===== src/rtl/lfm_pulse_capture_pkg.sv =====
// Shared types for the LFM pulse capture block: widths, framing FSM states and FIFO entry layout.
package lfm_pkg;
  localparam int DATA_W = 12;
  localparam int CNT_W  = 32;

  typedef enum logic [1:0] {IDLE, CAPTURE, CLOSE} state_e;

  typedef struct packed {
    logic              last;
    logic [DATA_W-1:0] data;
  } fifo_entry_t;
endpackage


===== src/rtl/lfm_pulse_capture_if.sv =====
// Sample-in / packet-out bundle of the pulse capture block plus its status outputs.
interface lfm_pulse_capture_if #(
  parameter int DATA_W = 12,
  parameter int CNT_W  = 32
);
  logic              IN_VALID;
  logic [DATA_W-1:0] IN_DATA;
  logic [CNT_W-1:0]  EXPECTED_SAMPLES;
  logic              OUT_VALID;
  logic              OUT_READY;
  logic [DATA_W-1:0] OUT_DATA;
  logic              OUT_LAST;
  logic              PULSE_DONE;
  logic [CNT_W-1:0]  SAMPLE_COUNT;
  logic              COUNT_ERR;
  logic              OVERFLOW;

  modport master (
    output IN_VALID, IN_DATA, EXPECTED_SAMPLES, OUT_READY,
    input  OUT_VALID, OUT_DATA, OUT_LAST, PULSE_DONE, SAMPLE_COUNT, COUNT_ERR, OVERFLOW
  );

  modport slave (
    input  IN_VALID, IN_DATA, EXPECTED_SAMPLES, OUT_READY,
    output OUT_VALID, OUT_DATA, OUT_LAST, PULSE_DONE, SAMPLE_COUNT, COUNT_ERR, OVERFLOW
  );
endinterface


===== src/rtl/lfm_pulse_capture_fifo.sv =====
// First-word-fall-through synchronous FIFO; a push while full is honoured only alongside a pop.
module lfm_sync_fifo #(
  parameter int W     = 13,
  parameter int DEPTH = 64
) (
  input  logic         CLK,
  input  logic         RESET,
  input  logic         push,
  input  logic [W-1:0] wdata,
  input  logic         pop,
  output logic [W-1:0] rdata,
  output logic         full,
  output logic         empty
);
  localparam int AW = $clog2(DEPTH);

  logic [W-1:0] mem [DEPTH];
  logic [AW:0]  wr_ptr, rd_ptr;
  logic         do_push, do_pop;

  // Extra pointer bit distinguishes full from empty when the indices match.
  assign empty   = (wr_ptr == rd_ptr);
  assign full    = (wr_ptr[AW] != rd_ptr[AW]) && (wr_ptr[AW-1:0] == rd_ptr[AW-1:0]);
  assign do_pop  = pop && !empty;
  assign do_push = push && (!full || do_pop);
  assign rdata   = empty ? '0 : mem[rd_ptr[AW-1:0]];

  always_ff @(posedge CLK or negedge RESET) begin
    if (!RESET) begin
      wr_ptr <= '0;
      rd_ptr <= '0;
    end else begin
      if (do_push) wr_ptr <= wr_ptr + 1'b1;
      if (do_pop)  rd_ptr <= rd_ptr + 1'b1;
    end
  end

  always_ff @(posedge CLK) begin
    if (do_push) mem[wr_ptr[AW-1:0]] <= wdata;
  end
endmodule


===== src/rtl/lfm_pulse_capture.sv =====
// Frames runs of valid samples into pulses, tags the last sample via a one-entry hold register,
// buffers them in a FWFT FIFO and checks each pulse length against the expected sample count.
module lfm_pulse_capture #(
  parameter int DATA_W = lfm_pkg::DATA_W,
  parameter int DEPTH  = 64,
  parameter int CNT_W  = lfm_pkg::CNT_W
) (
  input logic                CLK,
  input logic                RESET,
  lfm_pulse_capture_if.slave bus
);
  import lfm_pkg::*;

  state_e            state;
  logic [DATA_W-1:0] hold_data;
  logic [CNT_W-1:0]  cnt;
  logic              pulse_done, count_err, overflow;
  logic [CNT_W-1:0]  sample_count;

  fifo_entry_t       push_entry, head;
  logic              push, pop, full, empty;

  // The held sample leaves on the next accepted sample, or tagged last in CLOSE.
  assign push            = ((state == CAPTURE) && bus.IN_VALID) || (state == CLOSE);
  assign push_entry.last = (state == CLOSE);
  assign push_entry.data = hold_data;
  assign pop             = bus.OUT_VALID && bus.OUT_READY;

  lfm_sync_fifo #(
    .W     ($bits(fifo_entry_t)),
    .DEPTH (DEPTH)
  ) u_fifo (
    .CLK   (CLK),
    .RESET (RESET),
    .push  (push),
    .wdata (push_entry),
    .pop   (pop),
    .rdata (head),
    .full  (full),
    .empty (empty)
  );

  assign bus.OUT_VALID    = !empty;
  assign bus.OUT_DATA     = head.data;
  assign bus.OUT_LAST     = head.last;
  assign bus.PULSE_DONE   = pulse_done;
  assign bus.SAMPLE_COUNT = sample_count;
  assign bus.COUNT_ERR    = count_err;
  assign bus.OVERFLOW     = overflow;

  always_ff @(posedge CLK or negedge RESET) begin
    if (!RESET) begin
      state        <= IDLE;
      hold_data    <= '0;
      cnt          <= '0;
      pulse_done   <= 1'b0;
      sample_count <= '0;
      count_err    <= 1'b0;
      overflow     <= 1'b0;
    end else begin
      pulse_done <= 1'b0;
      if (push && full && !pop) overflow <= 1'b1;
      case (state)
        IDLE: begin
          if (bus.IN_VALID) begin
            hold_data <= bus.IN_DATA;
            cnt       <= CNT_W'(1);
            state     <= CAPTURE;
          end
        end
        CAPTURE: begin
          if (bus.IN_VALID) begin
            hold_data <= bus.IN_DATA;
            if (cnt != '1) cnt <= cnt + 1'b1;
          end else begin
            // Pulse status is published on entry to CLOSE, independent of whether the last entry fits.
            state        <= CLOSE;
            pulse_done   <= 1'b1;
            sample_count <= cnt;
            if (cnt != bus.EXPECTED_SAMPLES) count_err <= 1'b1;
          end
        end
        CLOSE: begin
          if (bus.IN_VALID) begin
            hold_data <= bus.IN_DATA;
            cnt       <= CNT_W'(1);
            state     <= CAPTURE;
          end else begin
            state <= IDLE;
          end
        end
        default: state <= IDLE;
      endcase
    end
  end
endmodule


===== src/flat_wrapper.sv =====
// flat-port wrapper written by rule: the top's interface ports become plain ports
module lfm_pulse_capture_flat import lfm_pkg::*;
#(
  parameter int DATA_W = lfm_pkg::DATA_W,
  parameter int DEPTH  = 64,
  parameter int CNT_W  = lfm_pkg::CNT_W
)
  (CLK, RESET, bus_IN_VALID, bus_IN_DATA, bus_EXPECTED_SAMPLES, bus_OUT_READY, bus_OUT_VALID, bus_OUT_DATA, bus_OUT_LAST, bus_PULSE_DONE, bus_SAMPLE_COUNT, bus_COUNT_ERR, bus_OVERFLOW);
  lfm_pulse_capture_if #(.DATA_W(DATA_W), .CNT_W(CNT_W)) bus_i ();
  input logic CLK;
  input logic RESET;
  input wire logic [$bits(bus_i.IN_VALID)-1:0] bus_IN_VALID;
  input wire logic [$bits(bus_i.IN_DATA)-1:0] bus_IN_DATA;
  input wire logic [$bits(bus_i.EXPECTED_SAMPLES)-1:0] bus_EXPECTED_SAMPLES;
  input wire logic [$bits(bus_i.OUT_READY)-1:0] bus_OUT_READY;
  output wire logic [$bits(bus_i.OUT_VALID)-1:0] bus_OUT_VALID;
  output wire logic [$bits(bus_i.OUT_DATA)-1:0] bus_OUT_DATA;
  output wire logic [$bits(bus_i.OUT_LAST)-1:0] bus_OUT_LAST;
  output wire logic [$bits(bus_i.PULSE_DONE)-1:0] bus_PULSE_DONE;
  output wire logic [$bits(bus_i.SAMPLE_COUNT)-1:0] bus_SAMPLE_COUNT;
  output wire logic [$bits(bus_i.COUNT_ERR)-1:0] bus_COUNT_ERR;
  output wire logic [$bits(bus_i.OVERFLOW)-1:0] bus_OVERFLOW;
  assign bus_i.IN_VALID = bus_IN_VALID;
  assign bus_i.IN_DATA = bus_IN_DATA;
  assign bus_i.EXPECTED_SAMPLES = bus_EXPECTED_SAMPLES;
  assign bus_i.OUT_READY = bus_OUT_READY;
  assign bus_OUT_VALID = bus_i.OUT_VALID;
  assign bus_OUT_DATA = bus_i.OUT_DATA;
  assign bus_OUT_LAST = bus_i.OUT_LAST;
  assign bus_PULSE_DONE = bus_i.PULSE_DONE;
  assign bus_SAMPLE_COUNT = bus_i.SAMPLE_COUNT;
  assign bus_COUNT_ERR = bus_i.COUNT_ERR;
  assign bus_OVERFLOW = bus_i.OVERFLOW;
  lfm_pulse_capture #(.DATA_W(DATA_W), .DEPTH(DEPTH), .CNT_W(CNT_W)) u_core (.CLK(CLK), .RESET(RESET), .bus(bus_i));
endmodule

===== config.mk =====
export PLATFORM = ihp-sg13g2
export DESIGN_NAME = lfm_pulse_capture_flat
export DESIGN_NICKNAME = d
export VERILOG_FILES = /design/src/rtl/lfm_pulse_capture_pkg.sv /design/src/rtl/lfm_pulse_capture_if.sv /design/src/rtl/lfm_pulse_capture_fifo.sv /design/src/rtl/lfm_pulse_capture.sv /design/src/flat_wrapper.sv
export SDC_FILE = /design/constraint.sdc
export NUM_CORES = 1
export LEC_CHECK = 0
export ABC_CLOCK_PERIOD_IN_PS = 2310
export BUFFER_PORTS_ARGS = -buffer_cell sg13g2_buf_2
export CORE_MARGIN = 25
export CORE_UTILIZATION = 30
export DETAILED_ROUTE_END_ITERATION = 16
export GPL_ROUTABILITY_DRIVEN = 1
export SLEW_MARGIN = 0
export SYNTH_ARGS = -nofsm -noshare
export SYNTH_HDL_FRONTEND = slang
export SYNTH_SLANG_ARGS = --single-unit

===== constraint.sdc =====
create_clock -name CLK -period 2.31 [get_ports CLK]
set_clock_uncertainty 0.2 [all_clocks]
set_input_delay 0.462 -clock CLK [delete_from_list [all_inputs] [get_ports CLK]]
set_output_delay 0.462 -clock CLK [all_outputs]
set_load 0.05 [all_outputs]

[After elaboration in Yosys (flattened, before gate mapping)]
Memory sizes are Yosys's and may differ from the RTL's.
Cells that the tools add are included.
Storage, ports and cells
  flip-flop bits (word level): 95
  output and inout bits: 49
  input port bits: 48
  logic and storage cells: 60
  bits in writable memories: 832
  memories kept: 1
Memories
  u_core.u_fifo.mem: depth 64, width 13, rd ports 1, clocked after Yosys merged registers in 0, write ports 1, line lfm_pulse_capture_fifo.sv:17  | logic [W-1:0] mem [DEPTH];
Operators by class
  $add $sub $neg: 3
  bitwise logic cells: 1
  equal/unequal tests: 12
  multiplexer cells: 13
  reductions and logical operators: 21
Operators with widths (count)
  32-bit 2-to-1 mux: 3
  32-bit one-hot mux with 2 select lines: 1
  32-bit by 1-bit adder with 32-bit output (second input constant): 1
  32-bit != test: 1
  32-bit != test (second input constant): 1
  7-bit by 1-bit adder with 7-bit output (second input constant): 2
  13-bit 2-to-1 mux: 1
  2-bit != test (second input constant): 4
  7-bit == test: 1
  1-bit logical AND: 7
  6-bit == test: 1
  2-bit one-hot mux with 3 select lines: 1
  2-bit AND reduction: 3
  1-bit 2-to-1 mux: 5
  2-bit 2-to-1 mux: 2
  4-bit AND reduction: 1
  1-bit logical NOT: 3
  3-bit AND reduction: 1
  3-bit OR reduction: 1
  2-bit by 1-bit == test with 1-bit output (second input constant): 1
  2-bit == test (second input constant): 1
  2-bit logical NOT: 1
  1-bit logical OR: 2
  2-bit by 1-bit != test with 1-bit output (second input constant): 1
  4 further kinds: 4

[Longest topological paths before layout]
Gate-level depths: netlist (run 1).
  depth after elaboration: 8
  depth in mapped cells: 12
  depth with buffers taken out: 6

[Cells and area by module]
A second synthesis (run 1) with hierarchy kept.
Second synthesis, totals
  cell total of the unflattened synthesis: 3031
  area, all modules: 81473.4 um2
Modules (own cells, without submodules)
  lfm_sync_fifo: area an instance 73673.3 um2, times used 1, sequential area each 41444.5 um2, cells each 2635
  lfm_pulse_capture: area an instance 7800.1 um2, times used 1, sequential area each 3968.1 um2, cells each 396

[Worst setup path after synthesis (run 1)]
No wires, ideal clock.
  path kind: register to output
  start point: register u_core.u_fifo.rd_ptr[0]
  end point: output bus_OUT_DATA[1]
  data required time: 1.648 ns
  cell stages (with the launch flop): 8
  setup slack: -0.137 ns
  arrival: 1.785 ns
  path buffers: 3
  cell sequence: dfrbpq_1 buf_8 buf_2 buf_2 mux4_1 mux4_1 o21ai_1 nor4_1
Between the ends
  longest elaborated chain between the ends: 2
  elaborated cells between the ends (all ways): 3
  those cells by class: eq/ne: 1; mux: 1; memory: 1
RTL lines
  start: declaration: line lfm_pulse_capture_fifo.sv:18  | logic [AW:0] wr_ptr, rd_ptr;
  start signal: assignment: line lfm_pulse_capture_fifo.sv:34  | if (do_pop) rd_ptr <= rd_ptr + 1'b1;
  memory 64 x 13 bit / 7-bit == test (equally long branches)
  13-bit 2-to-1 mux (*): line lfm_pulse_capture_fifo.sv:26  | assign rdata = empty ? '0 : mem[rd_ptr[AW-1:0]];
  end: declaration: line flat_wrapper.sv:17  | output wire logic [$bits(bus_i.OUT_DATA)-1:0] bus_OUT_DATA;
Mark *: on every way between the ends. The rest lies on a longest branch, timed or not.

[Final worst setup path (run 1)]
  start point: register u_core.u_fifo.rd_ptr[2]
  end point: output bus_OUT_DATA[8]
Same word-level chain as after synthesis.

==> impl_metrics.json, run 1 <==
{
  "worstPathMaxFanout": 8,
  "critPathLaunchType": "flop",
  "drc": 0,
  "die_h_um": 571.5,
  "failed_checks": "max-fanout violations, negative setup slack",
  "fp.dieArea_um2": 326600,
  "placed_area_um2": 89280,
  "synth_cells": 3066,
  "cts_sinks": 927,
  "fp-row-count": 137,
  "synth_seq_cells": 927,
  "power_mw": 59.07,
  "placedCellCount": 4159,
  "ys_seq_area_frac": 0.5566,
  "timing.fmax_mhz": 353.7,
  "synth.avg_cell_area_um2": 26.61,
  "slew_headroom": 0.7628,
  "peakVddDrop_mv": 11.72,
  "dr.pass1.iters": 5,
  "grt_antenna_before_repair": 0,
  "status": "finished with violations",
  "insertion_delay_ns": 0.43,
  "fin_ws_ns": -0.5169,
  "gr-usage-all-layers": 0.06385,
  "drt_iter0_drc": 1370,
  "cp.arrival_ns": 2.16,
  "slew_viol_final": 0,
  "hold_viol": 0,
  "io_pins": 97,
  "areaGrowthSynthToFinish_pct": 21.29,
  "critPathCaptureType": "primary output",
  "hp-class": "reg -> reg",
  "grt_max_degree": 17,
  "htreeDepth": 5,
  "power_density_nw_per_um2": 596.9,
  "yosysWarnings": 1,
  "required_ns": 1.65,
  "dp_hpwl_um": 123200,
  "fin_hold_ws_ns": 0.08491,
  "viasPerCell": 6.089,
  "synth_cell_types": 38,
  "clkSlewWorstSetupHoldPaths_ns": 0.03,
  "wl_per_cell_um": 37.40,
  "detail-route-antenna-nets": 0,
  "final_area_um2": 98970,
  "core_um2": 269700,
  "drv_fanout": 2,
  "worstMarginPinSlew_ns": 0.5948,
  "setup-tns-final_ns": -5.454,
  "drive_gt1_frac": 0.1413,
  "port-buffer-count": 96,
  "grt_pass1_vias": 29250,
  "wl_um": 164400,
  "grt_setup_unrepaired": "yes",
  "cts_inserted_buffers": 165,
  "crit_type": "reg -> out",
  "setup_viol": 13,
  "period_share": 1.224,
  "grt_overflow": 0,
  "cts_tree": "done",
  "final_cell_count_no_fill": 4394,
  "clock_path_buffers": 4,
  "min_path_cells": 2,
  "die_w_um": 571.5,
  "final_net_count": 4425,
  "gp_congestion": 0.4993,
  "num_vias": 26750,
  "initial_core_util": 0.3025,
  "nWellTaps": 0,
  "finalWorstPathRequiredPeriod_ns": 2.827,
  "syn_area_um2": 81590,
  "grt_pass1_wl_um": 238700,
  "cts_root_buffer": "buf_16",
  "worst-r2r-cell-count": 13,
  "maxCapViolations": 0,
  "leakagePower_nw": 11440
}
## per-stage QoR
step           setup slack [ns]  utilization
5_1_grt                 -0.7918       0.3668
4_1_cts                 -0.5981       0.3639
3_3_place_gp            -0.3166       0.3310
2_1_floorplan           0.02437            -
6_report                -0.5169       0.3669
3_5_place_dp            -0.3485       0.3310
## worst paths after layout
| kind | endpoint | slack, ns | startpoint |
|---|---|---|---|
| max in group asynchronous | u_core.bus.SAMPLE_COUNT[14] | 1.18 | RESET |
| min | u_core.u_fifo.mem[29][12] | 0.08 | u_core.u_fifo.mem[29][12] |
| min reg2reg | u_core.u_fifo.mem[29][12] | 0.08 | u_core.u_fifo.mem[29][12] |
| max reg2reg | u_core.u_fifo.mem[31][7] | 0.16 | u_core.u_fifo.rd_ptr[0] |
| min in group asynchronous | u_core.bus.SAMPLE_COUNT[26] | 0.12 | RESET |
| max | bus_OUT_DATA[8] | -0.52 | u_core.u_fifo.rd_ptr[2] |
## metal layers
layer / routed length (µm) / vias up / global-route usage
Metal5: 62 / - / 0
Metal4: 2487 / 7 / 0.0002134
Metal3: 77850 / 348 / 0.1116
Metal2: 83950 / 12560 / 0.1464
Metal1: - / 13840 / -
## cells in the mapped netlist, drive strengths merged
cell,count,area share
a21o,9,0.0014
a21oi,35,0.0039
a221oi,13,0.0023
a22oi,27,0.0036
and2,28,0.0032
and3,9,0.0014
and4,4,0.00071
buf,411,0.071
dfrbpq,927,0.56
inv,17,0.0011
mux2,864,0.19
mux4,226,0.11
nand2,102,0.0092
nand2b,41,0.0046
nand3,66,0.0073
nand4,10,0.0013
nor2,46,0.0043
nor2b,19,0.0022
nor3,8,0.00098
nor4,22,0.0035
o21ai,121,0.013
or2,6,0.00067
or3,1,0.00016
or4,1,0.00018
tiehi,1,0.000089
xnor2,9,0.0016
xor2,43,0.0076
## where the power goes
part	switching (mW)	internal [mW]
registers	1.24	26.3
clock network	5.27	11.1
logic	5.93	9.16
total	12.4	46.6
## sequential cells by signal, summed over array words and instances, names as in the netlist
name,flops
u_core.u_fifo.wr_ptr,7
u_core.cnt,32
u_core.u_fifo.mem,832
u_core.hold_data,12
u_core.bus.PULSE_DONE,1
u_core.bus.SAMPLE_COUNT,32
u_core.bus.COUNT_ERR,1
u_core.state,2
u_core.u_fifo.rd_ptr,7
u_core.bus.OVERFLOW,1
## worst max-delay path: stages (launching register included)
cell,delay [ns]
dfrbpq_1,0.21
buf_8,0.10
buf_4,0.16
nor2b_1,0.08
buf_1,0.17
nand2b_1,0.08
o21ai_1,0.06
or3_1,0.19
nor2b_2,0.11
a221oi_1,0.33
buf_2,0.17
buf_8,0.09
## final cells by class
type	count	area, µm²
clock inverter	1	5.443
clock buffer	177	8029
sequential	927	45420
multi-input combinational	1710	30420
inverter	17	119.8
tie	832	6038
antenna	6	32.66
fill	15990	170700
timing repair buffer	724	8903
## placed cells by master, fill, tap and decap left out, types with 6 or more instances in the layout
master / n
a221oi_1: 13
nand2b_1: 40
or2_1: 6
a21oi_2: 6
nand3_1: 66
dlygate4sd3_1: 9
a21o_1: 8
nor2_1: 37
and2_1: 24
a21oi_1: 29
nor4_1: 16
nor2b_1: 14
xor2_1: 43
buf_2: 189
and3_1: 7
nor2_2: 9
buf_16: 207
o21ai_1: 121
mux4_1: 226
nor4_2: 6
xnor2_1: 9
tiehi: 832
mux2_1: 861
nor3_1: 7
buf_8: 95
buf_1: 328
inv_1: 15
nand2_1: 90
nand2_2: 12
buf_4: 73
a22oi_1: 27
nand4_1: 10
dfrbpq_1: 925
antennanp: 6
## kinds of logic (layout without fill, tap and decap cells)
kind of cell,count (synthesis),in the layout,synth area share
xor gates and xnor gates,52,52,0.009251
muxes,1090,1090,0.2977
and+or+nand+nor,363,363,0.03958
AOI/OAI and AO/OA,205,205,0.02465
DFF,927,927,0.5566
buffers and inverters,428,919,0.07218
other,1,838,0.00008895
## timing repair
action,4_1_cts,5_1_grt
endpoints found under the hold margin,9,0
setup endpoints to repair,14,69
resized for setup,72,75
pin swaps,20,24
hold buffers,9,0
setup buffers,13,35
Note: power is estimated with default switching activity, not from simulation.
==> run 2: changes to the inputs <==
--- a/config.mk
+++ b/config.mk
@@ -5,6 +5,7 @@
 export SDC_FILE = /design/constraint.sdc
 export NUM_CORES = 1
 export LEC_CHECK = 0
+export ABC_AREA = 1
 export ABC_CLOCK_PERIOD_IN_PS = 2310
 export BUFFER_PORTS_ARGS = -buffer_cell sg13g2_buf_2
 export CORE_MARGIN = 25
==> run 2 against run 1 <==
Effect of this change: the run still ends with max-fanout violations, negative setup slack unresolved; highest routed layer unchanged; critical path type unchanged; maximum frequency down 2.7%; area after synthesis fell by 1.5%; via count is 45% higher.
==> impl_metrics.json, run 2 <==
{
  "num_vias": 38870,
  "drive_gt1_frac": 0.1410,
  "slew_viol_final": 0,
  "swShare": 0.2667,
  "synth_cells": 4977,
  "synth_comb_area_leader": "simple AND/OR/NAND/NOR gates",
  "clock_path_buffers": 4,
  "worstPathMaxFanout": 6,
  "peakVddDrop_mv": 15.74,
  "yosysWarnings": 1,
  "gr-usage-all-layers": 0.07644,
  "clkSlewWorstSetupHoldPaths_ns": 0.02,
  "cpMaxStageDelayCell": "a221oi_1",
  "synthTopCellsByArea": "dfrbpq_1, o21ai_1, nand2_1",
  "dr.pass1.iters": 5,
  "hp-class": "in -> reg",
  "drv_fanout": 1,
  "timing.fmax_mhz": 344.2,
  "cts_tree": "done",
  "final_common_cell": "nand2_1",
  "metal2_usage": 0.1803,
  "insertion_delay_ns": 0.42,
  "die_w_um": 567.7,
  "wl_um": 195000,
  "hold_viol": 0,
  "utilization": 0.3938,
  "drc": 0,
  "cts_root_buffer": "buf_16",
  "fp-row-count": 136,
  "cpMostUsedCell": "nand3_1",
  "port-buffer-count": 96,
  "initial_core_util": 0.3025,
  "pwr-share-comb": 0.285,
  "grt_pass1_wl_um": 288500,
  "fp.dieArea_um2": 322300,
  "crit_type": "reg -> out",
  "grt_pass1_vias": 39020,
  "p_int_mw": 44.33,
  "muxShareOfSynthArea": 0.002956,
  "ys_seq_area_frac": 0.5649,
  "grt_overflow": 0,
  "path_cells": "inv_4 -> buf_8 -> buf_16 -> buf_16 -> nand2b_1 -> nand3_1 -> nand3_1 -> nand3_1 -> a221oi_1 -> buf_2 -> nor2_2 -> nor2_2 -> buf_8",
  "n_antenna_cell": 0,
  "required_ns": 1.65,
  "yosysMostFrequentCell": "nand2_1",
  "wl_per_cell_um": 29.20,
  "htreeDepth": 5,
  "dp_hpwl_um": 148400,
  "grt_util_metal4": 0.001985,
  "areaGrowthSynthToFinish_pct": 30.18,
  "io_pins": 97,
  "synth_seq_cells": 927,
  "synth.avg_cell_area_um2": 16.15,
  "worstMarginPinSlew_ns": 0.5692,
  "syn_area_um2": 80400,
  "synth-compound-area-share": 0.1346,
  "gp_congestion": 0.4900,
  "viasPerCell": 5.819,
  "cp.arrival_ns": 2.24,
  "drt_iter0_drc": 2272,
  "leakagePower_nw": 10770,
  "cts_sinks": 927,
  "power_density_nw_per_um2": 577.7,
  "cts_inserted_buffers": 165,
  "nWellTaps": 0,
  "status": "finished with violations",
  "cpPeakStageDelay_ns": 0.34,
  "clkPwrFrac": 0.273,
  "largest_reg_flops": 832,
  "setup_viol": 46,
  "ys.flop_type": "dfrbpq_1",
  "synth.largest_area_cell": "dfrbpq_1",
  "seqPwrFrac": 0.442,
  "fillers": 16230,
  "period_share": 1.258,
  "detail-route-antenna-nets": 0,
  "grtUsagemetal3": 0.1277,
  "synth_xor_area_frac": 0.008305,
  "finalWorstPathRequiredPeriod_ns": 2.906,
  "grt_setup_unrepaired": "yes",
  "power_mw": 60.47,
  "power.net_switching_mw": 16.13,
  "synth_top_area_frac": 0.5649,
  "fin_ws_ns": -0.5957,
  "maxCapViolations": 0,
  "failed_checks": "max-fanout violations, negative setup slack",
  "synth_cell_types": 29,
  "yosys.area_share.simple": 0.2274,
  "top_usage_layer": "Metal2",
  "slew_headroom": 0.7730,
  "grt_antenna_before_repair": 0,
  "core_um2": 265800,
  "critPathCaptureType": "primary output",
  "grt_max_degree": 17,
  "die_h_um": 567.7,
  "synth_common_cells": "nand2_1, dfrbpq_1, o21ai_1",
  "critPathLaunchType": "flop",
  "final_cell_mix": "nand2_1, dfrbpq_1, o21ai_1",
  "final_net_count": 6716
}
run 2: cell types whose count changed after synthesis, sizes merged, moves of 115 or more:
cell	change
mux2	-851
o21ai	+771
nand2b	+321
nand2	+1059
a21oi	+115
nand3	+448
mux4	-226
run 2: worst max-delay path: cells and delay by family (launching register included):
kind / cells / cell delay (ns)
AND/OR/NAND/NOR: 6 / 0.64
buffers and inverters: 6 / 0.59
AO/OA/AOI/OAI: 1 / 0.34
flip-flops: 1 / 0.25
run 2: metrics by stage:
| step | TNS (ns) | area (µm²) | cells | hold WS (ns) | setup slack (ns) |
|---|---|---|---|---|---|
| 2_1_floorplan | -12.78 | 86490 | 5808 | 0.06016 | -0.4072 |
| 3_3_place_gp | -7.293 | 94510 | 6434 | 0.07317 | -0.3102 |
| 3_5_place_dp | -13.17 | 94540 | 6438 | 0.07575 | -0.6037 |
| 4_1_cts | -17.88 | 104100 | 6676 | 0.007554 | -0.5850 |
| 5_1_grt | -28.29 | 104700 | 6679 | 0.004850 | -0.7542 |
| 6_report | -19.65 | 104700 | 6679 | 0.08149 | -0.5957 |
run 2: cells by family (layout without fill, tap and decap cells):
kind of cell,Yosys count,count (layout)
other,1,832
flip-flops,927,927
multiplexers,13,13
buffers and inverters,602,1473
XOR/XNOR,46,46
AO/OA/AOI/OAI,1158,1158
AND/OR/NAND/NOR,2230,2230
run 2: final cells by class:
cell class | count | area, µm² | area share
clock buffers | 177 | 8029 | 0.07671
tie cells | 832 | 6038 | 0.05769
flip-flops and latches | 927 | 45420 | 0.4340
repair buffers | 1216 | 14540 | 0.1389
inverters | 79 | 455.4 | 0.004351
clock inverters | 1 | 5.443 | 0.00005201
multi-input cells | 3447 | 30170 | 0.2883
run 2: worst paths after layout:
| kind | startpoint | end | slack (ns) | cells past startpoint |
|---|---|---|---|---|
| min in group asynchronous | RESET | u_core.bus.OVERFLOW | 0.10 | 1 |
| max in group asynchronous | RESET | u_core.u_fifo.rd_ptr[2] | 1.22 | 3 |
| min | bus_IN_DATA[1] | u_core.hold_data[1] | 0.08 | 3 |
| min reg2reg | u_core.u_fifo.mem[24][11] | u_core.u_fifo.mem[24][11] | 0.08 | 2 |
| max | u_core.u_fifo.rd_ptr[0] | bus_OUT_DATA[6] | -0.60 | 13 |
| max reg2reg | u_core.cnt[1] | u_core.cnt[9] | -0.42 | 20 |
run 2: power groups by stage:
stage	combinational (mW)	clock [mW]	sequential [mW]
2_1_floorplan	7.73	0	26.6
6_report	17.3	16.5	26.7
5_1_grt	18.6	17.2	26.9
3_5_place_dp	15.7	0	26.9
3_3_place_gp	15.5	0	26.8
4_1_cts	16.7	16.6	26.7
run 2: routing by layer:
layer / part of all wire / routed length (µm)
Metal5: 0.0021 / 416
Metal4: 0.036 / 7115
Metal3: 0.45 / 88300
Metal2: 0.51 / 99190
run 2: timing repair:
| item | in CTS | in global routing |
|---|---|---|
| endpoints found under the hold margin | 12 | 0 |
| hold buffers | 12 | 0 |
| setup buffers | 52 | 8 |
| endpoints found under the setup margin | 46 | 130 |
| cloned | 0 | 0 |
| pin swaps | 81 | 48 |
| resized for setup | 139 | 71 |
==> run 3: changes to the inputs <==
--- a/config.mk
+++ b/config.mk
@@ -7,7 +7,7 @@
 export LEC_CHECK = 0
 export ABC_AREA = 1
 export ABC_CLOCK_PERIOD_IN_PS = 2310
-export BUFFER_PORTS_ARGS = -buffer_cell sg13g2_buf_2
+export BUFFER_PORTS_ARGS = -buffer_cell sg13g2_buf_1
 export CORE_MARGIN = 25
 export CORE_UTILIZATION = 30
 export DETAILED_ROUTE_END_ITERATION = 16
==> run 3 against run 2 <==
Effect of this change: the run still ends with max-fanout violations, negative setup slack unresolved; cell area is 0.80% lower; critical path type unchanged; clock power hardly changed; sequential share of layout area is 0.35 points higher.
==> impl_metrics.json, run 3 (same netlist as run 2, synthesis figures left out) <==
{
  "register_area_um2": 45420,
  "wl_um": 196700,
  "status": "finished with violations",
  "die_w_um": 567.7,
  "metal4_length_um": 8075,
  "slew_viol_final": 0,
  "grt_pass1_wl_um": 289400,
  "initial_core_util": 0.3025,
  "finalWorstPathRequiredPeriod_ns": 2.942,
  "detail-route-antenna-nets": 0,
  "post-place-ws_ns": -0.6980,
  "final_cell_mix": "nand2_1, dfrbpq_1, o21ai_1",
  "fin_ws_ns": -0.6322,
  "period_share": 1.274,
  "critPathLaunchType": "flop",
  "dr_wl_metal3_um": 89240,
  "worstPathMaxFanout": 7,
  "grt_overflow": 0,
  "drv_fanout": 1,
  "fp.dieArea_um2": 322300,
  "clkSlewWorstSetupHoldPaths_ns": 0.02,
  "power_density_nw_per_um2": 582.7,
  "critPathCaptureType": "primary output",
  "gr-usage-all-layers": 0.07684,
  "drt_iter0_drc": 2454,
  "timing.fmax_mhz": 339.9,
  "p_int_mw": 44.36,
  "wl_metal2_um": 99000,
  "grt_max_degree": 17,
  "fp-row-count": 136,
  "areaGrowthSynthToFinish_pct": 29.14,
  "drive_gt1_frac": 0.1303,
  "cts_tree": "done",
  "fillers": 16290,
  "setup_viol": 46,
  "cp.arrival_ns": 2.28,
  "n_antenna_cell": 0,
  "seqPwrFrac": 0.442,
  "viasPerCell": 5.935,
  "cts_sinks": 927,
  "final_net_count": 6646,
  "die_h_um": 567.7,
  "hp-class": "reg -> reg",
  "pwr-share-comb": 0.286,
  "hold_viol": 0,
  "worstMarginPinSlew_ns": 0.5044,
  "num_vias": 39230,
  "maxCapViolations": 0,
  "power.net_switching_mw": 16.12,
  "wl_per_cell_um": 29.76,
  "setup-tns-final_ns": -19.79,
  "grt_setup_unrepaired": "yes",
  "fin_hold_ws_ns": 0.08168,
  "required_ns": 1.65,
  "failed_checks": "max-fanout violations, negative setup slack",
  "leakagePower_nw": 10810,
  "core_um2": 265800,
  "insertion_delay_ns": 0.41,
  "nWellTaps": 0,
  "grt_pass1_vias": 39040,
  "peakVddDrop_mv": 26.18,
  "grt_antenna_before_repair": 1,
  "slew_headroom": 0.7989,
  "swShare": 0.2665,
  "multi_input_area_um2": 30270,
  "crit_type": "reg -> out",
  "final_common_cell": "nand2_1",
  "clock_path_buffers": 4,
  "largest_reg_flops": 832,
  "htreeDepth": 5,
  "dr.pass1.iters": 5,
  "io_pins": 97,
  "drc": 0,
  "gp_congestion": 0.4897,
  "cts_inserted_buffers": 165,
  "dp_hpwl_um": 149200,
  "port-buffer-count": 96,
  "cts_root_buffer": "buf_16",
  "clkPwrFrac": 0.272
}
==> run 3: cell types whose count changed in the layout (fill, tap and decap cells not counted), sizes merged <==
cell and change:
buf -70
==> run 3: layout make-up <==
| cell class | count | share of cell area |
|---|---|---|
| clock buffers | 177 | 0.07733 |
| clock inverters | 1 | 0.00005243 |
| inverters | 79 | 0.004526 |
| multi-input cells | 3447 | 0.2915 |
| flip-flops and latches | 927 | 0.4375 |
| tie cells | 832 | 0.05816 |
| repair buffers | 1146 | 0.1309 |
==> run 3: metal layers <==
| metal | part of all wire | vias to the layer above | global-route usage |
|---|---|---|---|
| Metal1 | - | 19810 | - |
| Metal2 | 0.50 | 18280 | 0.1821 |
| Metal3 | 0.45 | 1119 | 0.1277 |
| Metal4 | 0.041 | 18 | 0.001908 |
| Metal5 | 0.0020 | - | 0.0003670 |
==> run 3: final timing paths <==
| path | startpoint | to | slack [ns] | cells after the start |
|---|---|---|---|---|
| setup / recovery | u_core.u_fifo.rd_ptr[0] | bus_OUT_DATA[2] | -0.63 | 12 |
| hold / removal | u_core.bus.COUNT_ERR | u_core.bus.COUNT_ERR | 0.08 | 1 |
| setup reg to reg | u_core.cnt[1] | u_core.cnt[7] | -0.42 | 20 |
| hold reg to reg | u_core.bus.COUNT_ERR | u_core.bus.COUNT_ERR | 0.08 | 1 |
| max in group asynchronous | RESET | u_core.bus.SAMPLE_COUNT[29] | 1.04 | 3 |
| min in group asynchronous | RESET | u_core.cnt[4] | 0.36 | 1 |
==> run 3: through the flow <==
step | power (mW) | cell area (µm²) | utilization | cells
final | 60.50 | 103800 | 0.3907 | 6609
after global routing | 62.71 | 103800 | 0.3907 | 6609
after CTS | 59.98 | 102900 | 0.3874 | 6599
after detailed placement | 42.44 | 92930 | 0.3497 | 6343
after global placement | 42.23 | 92910 | 0.3496 | 6340
after floorplan | 34.32 | 86490 | - | 5808
==> run 3: timing repair <==
item / CTS / global route
resized for setup: 197 / 106
setup buffers: 79 / 11
endpoints found under the setup margin: 46 / 880
hold endpoints to repair: 4 / 8
hold buffers: 4 / 8
pin swaps: 81 / 46
==> run 3: power by group through the flow <==
stage / logic (mW) / clock network [mW] / registers, mW
4_1_cts: 16.8 / 16.5 / 26.7
3_5_place_dp: 15.6 / 0 / 26.9
3_3_place_gp: 15.4 / 0 / 26.8
2_1_floorplan: 7.73 / 0 / 26.6
6_report: 17.3 / 16.5 / 26.7
5_1_grt: 18.7 / 17.1 / 26.9
==> run 3: critical path: stages, from the launching register on <==
cell      delay, ns
dfrbpq_2       0.26
nor2_2         0.06
buf_2          0.09
buf_8          0.10
buf_16         0.09
buf_8          0.07
a22oi_1        0.08
o21ai_1        0.15
a221oi_1       0.35
a221oi_1       0.28
a21oi_2        0.17
nor2_2         0.07
buf_8          0.09
